$ cat src/rtl/dmem_arb_pkg.sv
// Shared definitions for the data-memory arbiter: FSM state encoding,
// requester indices and default geometry of the data memory.
package dmem_arb_pkg;

   localparam int DEF_DEPTH  = 100;
   localparam int DEF_ADDR_W = 7;
   localparam int DEF_LEN_W  = 4;
   localparam int DEF_DATA_W = 32;

   typedef enum logic {
      IDLE  = 1'b0,
      BURST = 1'b1
   } state_t;

   // Requester indices; also the encoding of the owner and last-grant flags.
   localparam logic M0 = 1'b0;
   localparam logic M1 = 1'b1;

endpackage

$ cat src/rtl/dmem_arb_pick.sv
// Combinational winner selection between the two requesters.
// Macro DMEM_ARB_FIXED_PRIO_EN: when defined M0 wins every tie and the
// last-grant input disappears; otherwise ties alternate round-robin.
module dmem_arb_pick
   import dmem_arb_pkg::*;
(
   input  logic m0_req,
   input  logic m1_req,
`ifndef DMEM_ARB_FIXED_PRIO_EN
   input  logic last,
`endif
   output logic valid,
   output logic win
);

   // Pick a single requester; on a tie apply the configured priority rule.
   always_comb begin
      // NOTE: every output gets a default first so no path can infer a latch.
      valid = m0_req | m1_req;
      win   = M0;
      if (m0_req && m1_req) begin
`ifdef DMEM_ARB_FIXED_PRIO_EN
         win = M0;
`else
         win = (last == M0) ? M1 : M0;
`endif
      end else if (m1_req) begin
         win = M1;
      end
   end

endmodule

$ cat src/rtl/dmem_arbiter.sv
// Two-requester burst arbiter in front of the single-port data memory.
// A granted requester gets 1..16 consecutive word beats, one per cycle, with
// the address generated here and wrapped at DEPTH. Dropping req mid-burst
// abandons the remaining beats. Macro DMEM_ARB_FIXED_PRIO_EN selects fixed
// M0 priority on ties instead of round-robin.
module dmem_arbiter
   import dmem_arb_pkg::*;
#(
   parameter int DEPTH  = DEF_DEPTH,
   parameter int ADDR_W = DEF_ADDR_W,
   parameter int LEN_W  = DEF_LEN_W,
   parameter int DATA_W = DEF_DATA_W
) (
   input  logic              clk,
   input  logic              rst,
   input  logic              m0_req,
   input  logic              m0_we,
   input  logic [ADDR_W-1:0] m0_addr,
   input  logic [LEN_W-1:0]  m0_len,
   input  logic [DATA_W-1:0] m0_wdata,
   output logic              m0_gnt,
   output logic              m0_ack,
   output logic              m0_done,
   input  logic              m1_req,
   input  logic              m1_we,
   input  logic [ADDR_W-1:0] m1_addr,
   input  logic [LEN_W-1:0]  m1_len,
   input  logic [DATA_W-1:0] m1_wdata,
   output logic              m1_gnt,
   output logic              m1_ack,
   output logic              m1_done,
   output logic [DATA_W-1:0] rdata,
   output logic [ADDR_W-1:0] mem_a,
   output logic [DATA_W-1:0] mem_wd,
   output logic              mem_we,
   input  logic [DATA_W-1:0] mem_rd
);

   localparam logic [ADDR_W-1:0] LAST_ADDR = ADDR_W'(DEPTH - 1);

   state_t             state_q, state_d;
   logic               owner_q, owner_d;
   logic [ADDR_W-1:0]  addr_q, addr_d;
   logic [LEN_W-1:0]   remain_q, remain_d;
   logic               dir_q, dir_d;

   logic               pick_valid;
   logic               pick_win;
   logic               owner_req;
   logic               in_burst;
   logic               beat;
   logic               last_beat;

`ifndef DMEM_ARB_FIXED_PRIO_EN
   logic               last_q, last_d;
`endif

   dmem_arb_pick u_pick (
      .m0_req (m0_req),
      .m1_req (m1_req),
`ifndef DMEM_ARB_FIXED_PRIO_EN
      .last   (last_q),
`endif
      .valid  (pick_valid),
      .win    (pick_win)
   );

   // A beat happens only while the owner still holds its request.
   always_comb begin
      in_burst  = (state_q == BURST);
      owner_req = (owner_q == M1) ? m1_req : m0_req;
      beat      = in_burst && owner_req;
      last_beat = beat && (remain_q == '0);
   end

   // Sequence the burst: latch the winner's command in IDLE, step per beat.
   always_comb begin
      state_d  = state_q;
      owner_d  = owner_q;
      addr_d   = addr_q;
      remain_d = remain_q;
      dir_d    = dir_q;
`ifndef DMEM_ARB_FIXED_PRIO_EN
      last_d   = last_q;
`endif
      case (state_q)
         IDLE: begin
            if (pick_valid) begin
               state_d  = BURST;
               owner_d  = pick_win;
               addr_d   = (pick_win == M1) ? m1_addr : m0_addr;
               remain_d = (pick_win == M1) ? m1_len  : m0_len;
               dir_d    = (pick_win == M1) ? m1_we   : m0_we;
`ifndef DMEM_ARB_FIXED_PRIO_EN
               last_d   = pick_win;
`endif
            end
         end
         BURST: begin
            if (!owner_req || last_beat) begin
               state_d = IDLE;
            end else begin
               // Out-of-range base addresses also fold back to word 0 here.
               addr_d   = (addr_q >= LAST_ADDR) ? '0 : addr_q + ADDR_W'(1);
               remain_d = remain_q - LEN_W'(1);
            end
         end
         default: state_d = IDLE;
      endcase
   end

   // State register; reset aborts any burst in flight.
   always_ff @(posedge clk or negedge rst) begin
      // NOTE: sequential state uses non-blocking assignments only.
      if (!rst) begin
         state_q  <= IDLE;
         owner_q  <= M0;
         addr_q   <= '0;
         remain_q <= '0;
         dir_q    <= 1'b0;
`ifndef DMEM_ARB_FIXED_PRIO_EN
         last_q   <= M1;
`endif
      end else begin
         state_q  <= state_d;
         owner_q  <= owner_d;
         addr_q   <= addr_d;
         remain_q <= remain_d;
         dir_q    <= dir_d;
`ifndef DMEM_ARB_FIXED_PRIO_EN
         last_q   <= last_d;
`endif
      end
   end

   // Decode grants, beat handshakes and memory pins from state and owner req.
   always_comb begin
      m0_gnt  = in_burst && (owner_q == M0);
      m1_gnt  = in_burst && (owner_q == M1);
      m0_ack  = beat && (owner_q == M0);
      m1_ack  = beat && (owner_q == M1);
      m0_done = last_beat && (owner_q == M0);
      m1_done = last_beat && (owner_q == M1);
      mem_a   = in_burst ? addr_q : '0;
      mem_we  = beat && dir_q;
      mem_wd  = '0;
      if (in_burst) begin
         mem_wd = (owner_q == M1) ? m1_wdata : m0_wdata;
      end
      rdata   = (beat && !dir_q) ? mem_rd : '0;
   end

endmodule

$ cat config.mk
export PLATFORM = asap7
export DESIGN_NAME = dmem_arbiter
export DESIGN_NICKNAME = d
export VERILOG_FILES = /design/src/rtl/dmem_arb_pkg.sv /design/src/rtl/dmem_arb_pick.sv /design/src/rtl/dmem_arbiter.sv
export SDC_FILE = /design/constraint.sdc
export NUM_CORES = 1
export LEC_CHECK = 0
export ABC_AREA = 0
export BUFFER_PORTS_ARGS = -buffer_cell BUFx2_ASAP7_75t_R
export CORE_AREA = 1 1 11.3 11.5
export CORNER = BC
export DETAILED_ROUTE_END_ITERATION = 12
export DIE_AREA = 0 0 12.3 12.5
export GPL_TIMING_DRIVEN = 0
export HOLD_SLACK_MARGIN = 15.0
export SLEW_MARGIN = 25
export SYNTH_ARGS = -nofsm -noshare
export SYNTH_HDL_FRONTEND = slang
export SYNTH_SLANG_ARGS = --single-unit
$ cat constraint.sdc
# times in ps, capacitances in fF
create_clock -name clk -period 400 [get_ports clk]
set_input_delay 80 -clock clk [delete_from_list [all_inputs] [get_ports clk]]
set_output_delay 80 -clock clk [all_outputs]
set_load 1 [all_outputs]
==> impl_results.md, run 1 <==
- Level count of the clock H-tree: 1
- Run status: finished clean
- Overall via count from detail_route: 3,558
- Global-route wire length before repair: 1720 um
- Detailed placement HPWL: 968 um
- Hold buffer count at cts: 0
- Worst endpoint required time: 320 ps
- Worst min-delay path category: register to register
- Proportion of synthesized chip area in sequential cells: 18.6%
- Cell with the most instances after synthesis: AND2x2_ASAP7_75t_R
- Postcts setup bufs: 0
- Type of the setup path with the least slack: register to primary output
- CP startpoint kind: register
- Library cell appearing most often on the critical path: BUFx2_ASAP7_75t_R
- Post-placement worst setup slack: 127 ps
- CP top delay family: buffers and inverters
- Worst slew slack as a fraction of its limit: 83.3%
- Power density over cell area: 17,500 nW/um^2
- Buffers from clock root to sink, at most: 2
- GRT Overall Usage: 8.65%
- Wire length after detailed routing: 1120 um
- Die area: 154 um^2
- Fmax: 3270 MHz
- Worst Skew: 2.40 ps
- Delay of the slowest cell on the worst path: 51 ps
- Via density: 6.05
- Number of clock sinks seen by CTS: 15
- Number of distinct library cell variants in the gate-level netlist after synthesis: 30
- Number of buffers added by the clock tree synthesis step: 3
- Top cell type's share of synthesized area: 20.0%
- Number of failing setup endpoints in the final timing report: 0
- Die width: 12.3 um
- Most crowded layer after global routing: M2
- Maximum resistive drop on vdd: 5.41 mV
- Initial core utilization: 29.1%
- Number of resized instances in the post-cts repair step: 0
- Sum of negative setup slack: 0 ps
- Crit path capture type: primary output
- Cell type with the largest total area after synthesis: AND2x2_ASAP7_75t_R
- YS warnings: 1
- M4 usage in global routing: 6.02%
- Leading register cell type out of synthesis: DFFASRHQNx1_ASAP7_75t_R
- Cell area after synthesis: 30.6 um^2
- Number of ports placed on the die boundary: 202
- Die boundary height: 12.5 um
- Routed wire length per instance: 1.90 um
- Placeable core region: 105 um^2
- Unrepaired setup endpoints after global routing: false
- CP Max Fanout: 10
- Pleak: 0.0297 uW
- Main area contributors after synthesis: AND2x2_ASAP7_75t_R (20%), DFFASRHQNx1_ASAP7_75t_R (19%), AND3x1_ASAP7_75t_R (14%)
- Setup slack, reg-to-reg: 207 ps
- Max Cap Viol: 0
- Total Nets Final: 637
- Synthesized netlist cell count: 294
- DR DRC count: 0
- Final Max Slew Viols: 0
- Final standard cell count with taps included and fillers excluded: 588
- Worst Path Arrival: 226 ps
- M2 GRT Util: 17.4%
- Fraction of layout cells with a size suffix above 1: 64.1%
- Sum of buffers and inverters on the critical path: 4
- Crit path cell chain: BUFx3, INVx1, NAND2x1, AOI21x1, BUFx2, AND3x1, BUFx2
- First drt pass iteration count: 4
- Root Driver: BUFx2_ASAP7_75t_R
- Area growth from synthesis to layout: 57.8%
- Core Util, Final: 45.9%
- Most numerous cell types in the synthesized netlist: AND2x2_ASAP7_75t_R (70), AND3x1_ASAP7_75t_R (49), AO21x1_ASAP7_75t_R (49)
- Post-synth ARST share: 100%
- Placed cell count: 584
- Number of routed nets with antenna violations: 0
- Pin count of the biggest net entering global routing: 16
- Global placement routability congestion: 0.590
- Post-route worst setup slack: 94.5 ps
- Number of diodes added for antenna fixing: 0
- Final worst path period need: 306 ps
- Clock latency on the worst-skew pair: 32 ps
- Count of port buffers added during placement: 200
- CTS clock-pin slew for the worst setup and hold paths: 20 ps
- Final number of hold-violating endpoints: 0
- # rows: 38
- M3 Resource Use GR: 15.1%
- Synthesis-stage register bit count: 15
- Slowest stage cell, crit path: DFFASRHQNx1_ASAP7_75t_R
- 1st-iter DRT viols: 56
- TritonCTS clock tree: built
- Transition time at the pin with the least slew margin: 53.4 ps
- Number of global-route vias before repair: 3,526
- Per-instance average area after synthesis: 0.104 um^2
- Final clock period utilization by the worst path: 76.4%
- Total global routing overflow: 0
==> power by group <==
group	internal, uW	switching (uW)	total, uW
combinational	368	303	671
sequential	98.6	41.7	140
clock	13.4	19.0	32.4
total	480	363	843
==> routing by layer <==
metal / routed length (um) / share of wire (%)
M7: 0 / 0
M6: 0 / 0
M5: 104 / 9.3
M4: 188 / 17
M3: 448 / 40
M2: 378 / 34
==> registers in the layout, summed over array words and instances (netlist names) <==
signal / flops
remain_q: 4
last_q: 1
dir_q: 1
in_burst: 1
owner_q: 1
addr_q: 7
==> worst register-to-register path: stages (launching register included) <==
cell and delay, ps:
DFFASRHQNx1_ASAP7_75t_R 60, INVx2_ASAP7_75t_R 17, BUFx2_ASAP7_75t_R 27, AO21x1_ASAP7_75t_R 26, AO21x1_ASAP7_75t_R 18, AO21x1_ASAP7_75t_R 21
AOI22x1_ASAP7_75t_R 12
==> worst paths after layout <==
kind,from,cells past startpoint,endpoint
setup / recovery,owner_q,7,rdata[20]
hold / removal,remain_q[2],1,remain_q[2]
setup reg to reg,in_burst,6,remain_q[2]
hold reg to reg,remain_q[2],1,remain_q[2]
max in group asynchronous,rst,1,last_q
min in group asynchronous,rst,1,addr_q[5]
==> cell families after synthesis <==
family	share of synthesized area [%]
simple gates	44.9
other cells	0.143
buf+inv	10.1
compound gates	26.2
flops	18.6
==> through the flow <==
stage          hold WS [ps]  power [uW]  instance area (um^2)
6_report               47.1         843                  48.3
5_1_grt                49.9         882                  48.3
4_1_cts                47.6         849                  48.3
3_5_place_dp           47.5         815                  48.0
3_3_place_gp           46.7         813                  48.0
2_1_floorplan          44.2         634                  31.2
==> cells in the final DEF, fill, tap and decap left out, types with 8 or more instances in the layout <==
master	n
TIEHIx1_ASAP7_75t_R	15
AND2x2_ASAP7_75t_R	70
NOR2x1_ASAP7_75t_R	14
NAND2x1_ASAP7_75t_R	8
AO21x1_ASAP7_75t_R	49
INVx1_ASAP7_75t_R	12
DFFASRHQNx1_ASAP7_75t_R	15
BUFx2_ASAP7_75t_R	225
AND3x1_ASAP7_75t_R	49
==> final cells by class <==
| type | instances | area, um^2 |
|---|---|---|
| tie | 15 | 0.656 |
| fill | 689 | 57.0 |
| timing repair buffer | 200 | 14.6 |
| tap | 76 | 2.22 |
| multi-input combinational | 236 | 21.8 |
| clock buffer | 4 | 0.292 |
| buffer | 26 | 2.26 |
| sequential | 15 | 5.69 |
| inverter | 16 | 0.846 |
Power figures use the tool's default switching activity.
==> run 2: changes to the inputs <==
--- a/config.mk
+++ b/config.mk
@@ -5,12 +5,12 @@
 export SDC_FILE = /design/constraint.sdc
 export NUM_CORES = 1
 export LEC_CHECK = 0
-export ABC_AREA = 0
+export ABC_AREA = 1
 export BUFFER_PORTS_ARGS = -buffer_cell BUFx2_ASAP7_75t_R
-export CORE_AREA = 1 1 11.3 11.5
+export CORE_AREA = 1 1 10.8 11
 export CORNER = BC
 export DETAILED_ROUTE_END_ITERATION = 12
-export DIE_AREA = 0 0 12.3 12.5
+export DIE_AREA = 0 0 11.8 12
 export GPL_TIMING_DRIVEN = 0
 export HOLD_SLACK_MARGIN = 15.0
 export SLEW_MARGIN = 25
==> constraint.sdc (replaced) <==
# times in ps, capacitances in fF
create_clock -name clk -period 300 [get_ports clk]
set_input_delay 60 -clock clk [delete_from_list [all_inputs] [get_ports clk]]
set_output_delay 60 -clock clk [all_outputs]
set_load 1 [all_outputs]
==> impl_results.md, run 2 <==
- Final standard cell count with taps included and fillers excluded: 531 (was 588)
- Fmax: 3700 MHz
- Worst min-delay path category: primary input to asynchronous set/reset pin (was register to register)
- Hold buffer count at cts: 0 (unchanged)
- Overall via count from detail_route: 3,114 (was 3,558)
- Routed wire length per instance: 1.83 um (was 1.90 um)
- Sum of routed wire segments on M2: 357 um (was 378 um)
- Leading cell types in the layout, fill and taps excluded: BUFx2_ASAP7_75t_R (221), AND3x1_ASAP7_75t_R (34), AO22x1_ASAP7_75t_R (32) (was BUFx2_ASAP7_75t_R (225), AND2x2_ASAP7_75t_R (70), AND3x1_ASAP7_75t_R (49), AO21x1_ASAP7_75t_R (49))
- Synthesis-stage register bit count: 15 (unchanged)
- Crit path cell chain: BUFx6f, INVx3, NAND2x2, OAI21x1, BUFx2, AND3x1, BUFx2 (was BUFx3, INVx1, NAND2x1, AOI21x1, BUFx2, AND3x1, BUFx2)
- Per-instance average area after synthesis: 0.117 um^2 (was 0.104 um^2)
- Top flop regs: addr_q: 7 flops, remain_q: 4 flops (unchanged)
- Sum of negative setup slack: 0 ps (unchanged)
- Fraction of layout cells with a size suffix above 1: 53.6% (was 64.1%)
- CP startpoint kind: register (unchanged)
- 1st-iter DRT viols: 67 (was 56)
- Largest reg by FF count: addr_q (unchanged)
- TritonCTS clock tree: built (unchanged)
- Run status: finished clean (unchanged)
- Level count of the clock H-tree: 1 (unchanged)
- Clock latency on the worst-skew pair: 32 ps (about the same)
- Initial core utilization: 29.5% (was 29.1%)
- Number of ports placed on the die boundary: 202 (unchanged)
- Final clock period utilization by the worst path: 90.2%
- Cell with the most instances after synthesis: AND3x1_ASAP7_75t_R (was AND2x2_ASAP7_75t_R)
- Die boundary height: 12 um (was 12.5 um)
- Area growth from synthesis to layout: 62.9% (was 57.8%)
- Most common cell after layout, fill and taps aside: BUFx2_ASAP7_75t_R (unchanged)
- Die width: 11.8 um (was 12.3 um)
- Worst endpoint required time: 240 ps (was 320 ps)
- CTS clock-pin slew for the worst setup and hold paths: 21 ps (was 20 ps)
- Placeable core region: 95.0 um^2 (was 105 um^2)
- Via density: 5.86 (was 6.05)
- Number of global-route vias before repair: 3,046 (was 3,526)
- Postcts setup bufs: 0 (unchanged)
- Synthesized netlist cell count: 240 (was 294)
- YS warnings: 1 (unchanged)
- Top cell type's share of synthesized area: 20.3% (was 20.0%)
- Cell area after synthesis: 28.1 um^2 (was 30.6 um^2)
- Number of distinct library cell variants in the gate-level netlist after synthesis: 25 (was 30)
- M3 routed WL: 398 um (was 448 um)
- Transition time at the pin with the least slew margin: 75.5 ps (was 53.4 ps)
- Number of resized instances in the post-cts repair step: 0 (unchanged)
- Wire length after detailed routing: 973 um (was 1120 um)
- Proportion of synthesized chip area in sequential cells: 20.3% (was 18.6%)
- Final number of hold-violating endpoints: 0 (unchanged)
- CP top delay family: buffers and inverters (unchanged)
- Final worst path period need: 271 ps
- Hold WS: 28.4 ps (was 47.1 ps)
- Pleak: 0.0239 uW (was 0.0297 uW)
- Library cell appearing most often on the critical path: BUFx2_ASAP7_75t_R (unchanged)
- Pin count of the biggest net entering global routing: 16 (unchanged)
- Buffers from clock root to sink, at most: 2 (unchanged)
- Unrepaired setup endpoints after global routing: false (unchanged)
- Detailed placement HPWL: 862 um (was 968 um)
- Leading register cell type out of synthesis: DFFASRHQNx1_ASAP7_75t_R (unchanged)
- Global placement routability congestion: 0.534 (was 0.590)
- DR DRC count: 0 (unchanged)
- Total Nets Final: 584 (was 637)
- Post-placement worst setup slack: 52.4 ps (was 127 ps)
- Worst slew slack as a fraction of its limit: 76.4% (was 83.3%)
- Die area: 142 um^2 (was 154 um^2)
- Type of the setup path with the least slack: register to primary output (unchanged)
- Slowest stage cell, crit path: DFFASRHQNx1_ASAP7_75t_R (unchanged)
- M4 wire len: 151 um (was 188 um)
- Main area contributors after synthesis: DFFASRHQNx1_ASAP7_75t_R (20%), AO22x1_ASAP7_75t_R (15%), OAI21x1_ASAP7_75t_R (12%) (was AND2x2_ASAP7_75t_R (20%), DFFASRHQNx1_ASAP7_75t_R (19%), AND3x1_ASAP7_75t_R (14%))
- Number of diodes added for antenna fixing: 0 (unchanged)
- Max FFs per register: 7 (unchanged)
- Count of port buffers added during placement: 201 (was 200)
- First drt pass iteration count: 3 (was 4)
- Crit path capture type: primary output (unchanged)
- Most numerous cell types in the synthesized netlist: AND3x1_ASAP7_75t_R (34), AO22x1_ASAP7_75t_R (32), NOR2x1_ASAP7_75t_R (30) (was AND2x2_ASAP7_75t_R (70), AND3x1_ASAP7_75t_R (49), AO21x1_ASAP7_75t_R (49))
- GRT Overall Usage: 7.81% (was 8.65%)
- Total global routing overflow: 0 (unchanged)
- Worst Path Arrival: 211 ps (was 226 ps)
- Post-route worst setup slack: 29.4 ps (was 94.5 ps)
- Number of buffers added by the clock tree synthesis step: 3 (unchanged)
- Global-route wire length before repair: 1480 um (was 1720 um)
- Delay of the slowest cell on the worst path: 44 ps (was 51 ps)
- Sum of buffers and inverters on the critical path: 4 (unchanged)
- Number of failing setup endpoints in the final timing report: 0 (unchanged)
- Maximum resistive drop on vdd: 5.09 mV (was 5.41 mV)
- # rows: 36 (was 38)
- Post-synth ARST share: 100% (unchanged)
- Number of clock sinks seen by CTS: 15 (unchanged)
- Max Cap Viol: 0 (unchanged)
- Core Util, Final: 48.1% (was 45.9%)
- Power density over cell area: 24,400 nW/um^2 (was 17,500 nW/um^2)
- Placed cell count: 527 (was 584)
- Final Max Slew Viols: 0 (unchanged)
- Root Driver: BUFx2_ASAP7_75t_R (unchanged)
- Cell type with the largest total area after synthesis: DFFASRHQNx1_ASAP7_75t_R (was AND2x2_ASAP7_75t_R)
- Worst Skew: 2.70 ps (was 2.40 ps)
- Number of routed nets with antenna violations: 0 (unchanged)
- CP Max Fanout: 10 (unchanged)
==> run 2: cell families (layout without fill, tap and decap cells) <==
logic type	count (synthesis)	after routing	synth area share, %
compound gates	82	82	35.7
xor+xnor	4	4	2.29
buf+inv	42	247	9.56
flops	15	15	20.3
other cells	1	15	0.156
simple gates	96	96	32.1
==> run 2: layer usage <==
metal | vias to the layer above | track usage [%] | part of all wire [%]
M7 | - | 0 | 0
M6 | 0 | 0 | 0
M5 | 0 | 3.17 | 6.8
M4 | 80 | 3.43 | 16
M3 | 234 | 14.2 | 41
M2 | 1542 | 17.7 | 37
M1 | 1258 | - | -
==> run 2: final timing paths <==
| path | cells past startpoint | startpoint | slack, ps | end |
|---|---|---|---|---|
| min | 1 | rst | 28 | addr_q[1] |
| max reg2reg | 8 | in_burst | 91 | addr_q[2] |
| max | 7 | in_burst | 29 | rdata[19] |
| min reg2reg | 1 | remain_q[1] | 46 | remain_q[1] |
| min in group clk | 3 | m0_we | 41 | dir_q |
| max in group asynchronous | 1 | rst | 239 | last_q |
==> run 2: area by class of cell <==
| class | count | area [um^2] |
|---|---|---|
| tap | 72 | 2.10 |
| inverter | 21 | 0.962 |
| buffer | 21 | 1.72 |
| clock buffer | 4 | 0.292 |
| multi-input combinational | 182 | 19.7 |
| sequential | 15 | 5.69 |
| tie | 15 | 0.656 |
| timing repair buffer | 201 | 14.7 |
| fill | 574 | 49.3 |
==> run 2: report_power, final <==
part | leakage [uW] | switching [uW] | internal, uW
Sequential | 0.00174 | 46.7 | 133
Combinational | 0.0220 | 489 | 405
Clock | 0.000174 | 24.5 | 17.8
==> run 2: through the flow <==
stage          area, um^2  power, uW
6_report             45.7       1120
5_1_grt              45.7       1170
4_1_cts              45.7       1130
3_5_place_dp         45.4       1090
3_3_place_gp         45.4       1080
2_1_floorplan        28.7        837
==> run 3: changes to the inputs <==
--- a/config.mk
+++ b/config.mk
@@ -5,14 +5,15 @@
 export SDC_FILE = /design/constraint.sdc
 export NUM_CORES = 1
 export LEC_CHECK = 0
-export ABC_AREA = 1
+export ABC_AREA = 0
 export BUFFER_PORTS_ARGS = -buffer_cell BUFx2_ASAP7_75t_R
-export CORE_AREA = 1 1 10.8 11
+export CORE_AREA = 1 1 11.3 11.5
 export CORNER = BC
 export DETAILED_ROUTE_END_ITERATION = 12
-export DIE_AREA = 0 0 11.8 12
+export DIE_AREA = 0 0 12.3 12.5
 export GPL_TIMING_DRIVEN = 0
 export HOLD_SLACK_MARGIN = 15.0
+export RECOVER_POWER = 50
 export SLEW_MARGIN = 25
 export SYNTH_ARGS = -nofsm -noshare
 export SYNTH_HDL_FRONTEND = slang
==> impl_results.md, run 3 (synthesis results as in run 1) <==
- Pleak: 0.0294 uW (was 0.0239 uW)
- Delay of the slowest cell on the worst path: 51 ps (was 44 ps)
- Reg2Reg Depth: 7 (was 8)
- Unrepaired setup endpoints after global routing: false (unchanged)
- Fraction of layout cells with a size suffix above 1: 63.1% (was 53.6%)
- TritonCTS clock tree: built (unchanged)
- Area growth from synthesis to layout: 57.1% (was 62.9%)
- Worst Path Arrival: 225 ps (was 211 ps)
- CP Max Fanout: 10 (unchanged)
- Library cell appearing most often on the critical path: BUFx2_ASAP7_75t_R (unchanged)
- Max FFs per register: 7 (unchanged)
- Level count of the clock H-tree: 1 (unchanged)
- Hold WS: 31.0 ps (was 28.4 ps)
- Reg-to-reg critical path endpoint: addr_q[6] (was addr_q[2])
- Worst slew slack as a fraction of its limit: 83.4% (was 76.4%)
- CP startpoint kind: register (unchanged)
- Post-route worst setup slack: 15.0 ps (was 29.4 ps)
- Clock latency on the worst-skew pair: 32 ps (about the same)
- First drt pass iteration count: 4 (was 3)
- Final clock period utilization by the worst path: 95.0% (was 90.2%)
- Most common cell after layout, fill and taps aside: BUFx2_ASAP7_75t_R (unchanged)
- Number of ports placed on the die boundary: 202 (unchanged)
- Wire length after detailed routing: 1120 um (was 973 um)
- Pin count of the biggest net entering global routing: 16 (unchanged)
- Total global routing overflow: 0 (unchanged)
- Slowest stage cell, crit path: DFFASRHQNx1_ASAP7_75t_R (unchanged)
- Number of buffers added by the clock tree synthesis step: 3 (unchanged)
- Top flop regs: addr_q: 7 flops, remain_q: 4 flops (unchanged)
- Number of failing setup endpoints in the final timing report: 0 (unchanged)
- Number of diodes added for antenna fixing: 0 (unchanged)
- Number of routed nets with antenna violations: 0 (unchanged)
- Final Max Slew Viols: 0 (unchanged)
- Overall via count from detail_route: 3,557 (was 3,114)
- Number of resized instances in the post-cts repair step: 0 (unchanged)
- Die boundary height: 12.5 um (was 12 um)
- Number of clock sinks seen by CTS: 15 (unchanged)
- DR DRC count: 0 (unchanged)
- Run status: finished clean (unchanged)
- Count of port buffers added during placement: 200 (was 201)
- Post-placement worst setup slack: 53.6 ps (was 52.4 ps)
- Largest reg by FF count: addr_q (unchanged)
- Worst reg2reg startpoint: in_burst (unchanged)
- Sum of buffers and inverters on the critical path: 4 (unchanged)
- Global placement routability congestion: 0.590 (was 0.534)
- Routed wire length per instance: 1.90 um (was 1.83 um)
- Setup slack, reg-to-reg: 84 ps (was 91 ps)
- Transition time at the pin with the least slew margin: 53.1 ps (was 75.5 ps)
- Worst endpoint required time: 240 ps (about the same)
- Placeable core region: 105 um^2 (was 95.0 um^2)
- Total Nets Final: 637 (was 584)
- CTS clock-pin slew for the worst setup and hold paths: 21 ps (about the same)
- Fmax: 3510 MHz (was 3700 MHz)
- Buffers from clock root to sink, at most: 2 (unchanged)
- Final worst path period need: 285 ps (was 271 ps)
- Initial core utilization: 29.1% (was 29.5%)
- GRT Overall Usage: 8.65% (was 7.81%)
- Power density over cell area: 23,100 nW/um^2 (was 24,400 nW/um^2)
- CP top delay family: buffers and inverters (unchanged)
- Sum of internal, switching and leakage power: 1110 uW (was 1120 uW)
- Worst min-delay path category: primary input to asynchronous set/reset pin (unchanged)
- Sum of negative setup slack: 0 ps (unchanged)
- Maximum resistive drop on vdd: 7.15 mV (was 5.09 mV)
- 1st-iter DRT viols: 41 (was 67)
- Root Driver: BUFx2_ASAP7_75t_R (unchanged)
- Postcts setup bufs: 0 (unchanged)
- Detailed placement HPWL: 968 um (was 862 um)
- Type of the setup path with the least slack: register to primary output (unchanged)
- Hold buffer count at cts: 0 (unchanged)
- Die width: 12.3 um (was 11.8 um)
- Global-route wire length before repair: 1720 um (was 1480 um)
- Die area: 154 um^2 (was 142 um^2)
- Number of global-route vias before repair: 3,526 (was 3,046)
- Crit path cell chain: BUFx3, INVx1, NAND2x1, AOI21x1, BUFx2, AND3x1, BUFx2 (was BUFx6f, INVx3, NAND2x2, OAI21x1, BUFx2, AND3x1, BUFx2)
- # rows: 38 (was 36)
- Worst Skew: 2.47 ps (was 2.70 ps)
- Max Cap Viol: 0 (unchanged)
- Crit path capture type: primary output (unchanged)
- Final number of hold-violating endpoints: 0 (unchanged)
- Via density: 6.05 (was 5.86)
- Leading cell types in the layout, fill and taps excluded: BUFx2_ASAP7_75t_R (227), AND2x2_ASAP7_75t_R (70), AND3x1_ASAP7_75t_R (49), AO21x1_ASAP7_75t_R (49) (was BUFx2_ASAP7_75t_R (221), AND3x1_ASAP7_75t_R (34), AO22x1_ASAP7_75t_R (32))
==> run 3: where the power goes <==
part           switching [uW]  internal, uW  total, uW
combinational             398           482        880
clock                    25.3          17.8       43.1
sequential               55.0           131        186
total                     478           632       1110
==> run 3: final cells by class <==
class | count | area, um^2
plain buffers | 26 | 2.17
clock buffers | 4 | 0.292
fillers | 692 | 57.2
inverters | 16 | 0.758
multi-input cells | 236 | 21.7
flip-flops and latches | 15 | 5.69
well taps | 76 | 2.22
tie cells | 15 | 0.656
repair buffers | 200 | 14.6
==> run 3: how the worst max path moves through the flow <==
| stage | cells past startpoint | startpoint | end | slack [ps] |
|---|---|---|---|---|
| global placement | 7 | owner_q | rdata[20] | 56 |
| detailed placement | 7 | owner_q | rdata[20] | 54 |
| CTS | 7 | owner_q | rdata[20] | 15 |
| finish | 7 | owner_q | rdata[20] | 15 |
| floorplan | 6 | owner_q | rdata[10] | 83 |
| global route | 7 | owner_q | rdata[20] | 6 |
==> run 3: metrics by stage <==
stage / cells / cell area [um^2] / utilization [%]
6_report: 588 / 48.1 / 45.7
5_1_grt: 588 / 48.1 / 45.7
4_1_cts: 588 / 48.3 / 45.9
3_5_place_dp: 584 / 48.0 / 45.6
3_3_place_gp: 584 / 48.0 / 45.6
2_1_floorplan: 308 / 31.2 / -
==> run 3: layer usage <==
layer	GRT usage [%]	wire length [um]
M2	17.4	380
M3	15.1	446
M4	6.02	187
M5	4.43	104
M6	0	0
M7	0	0
==> run 3: worst reg2reg max path: cells and delay by family (launching register included) <==
| kind | cells | stage delay [ps] |
|---|---|---|
| compound gates | 3 | 58 |
| buf+inv | 4 | 88 |
| flops | 1 | 57 |
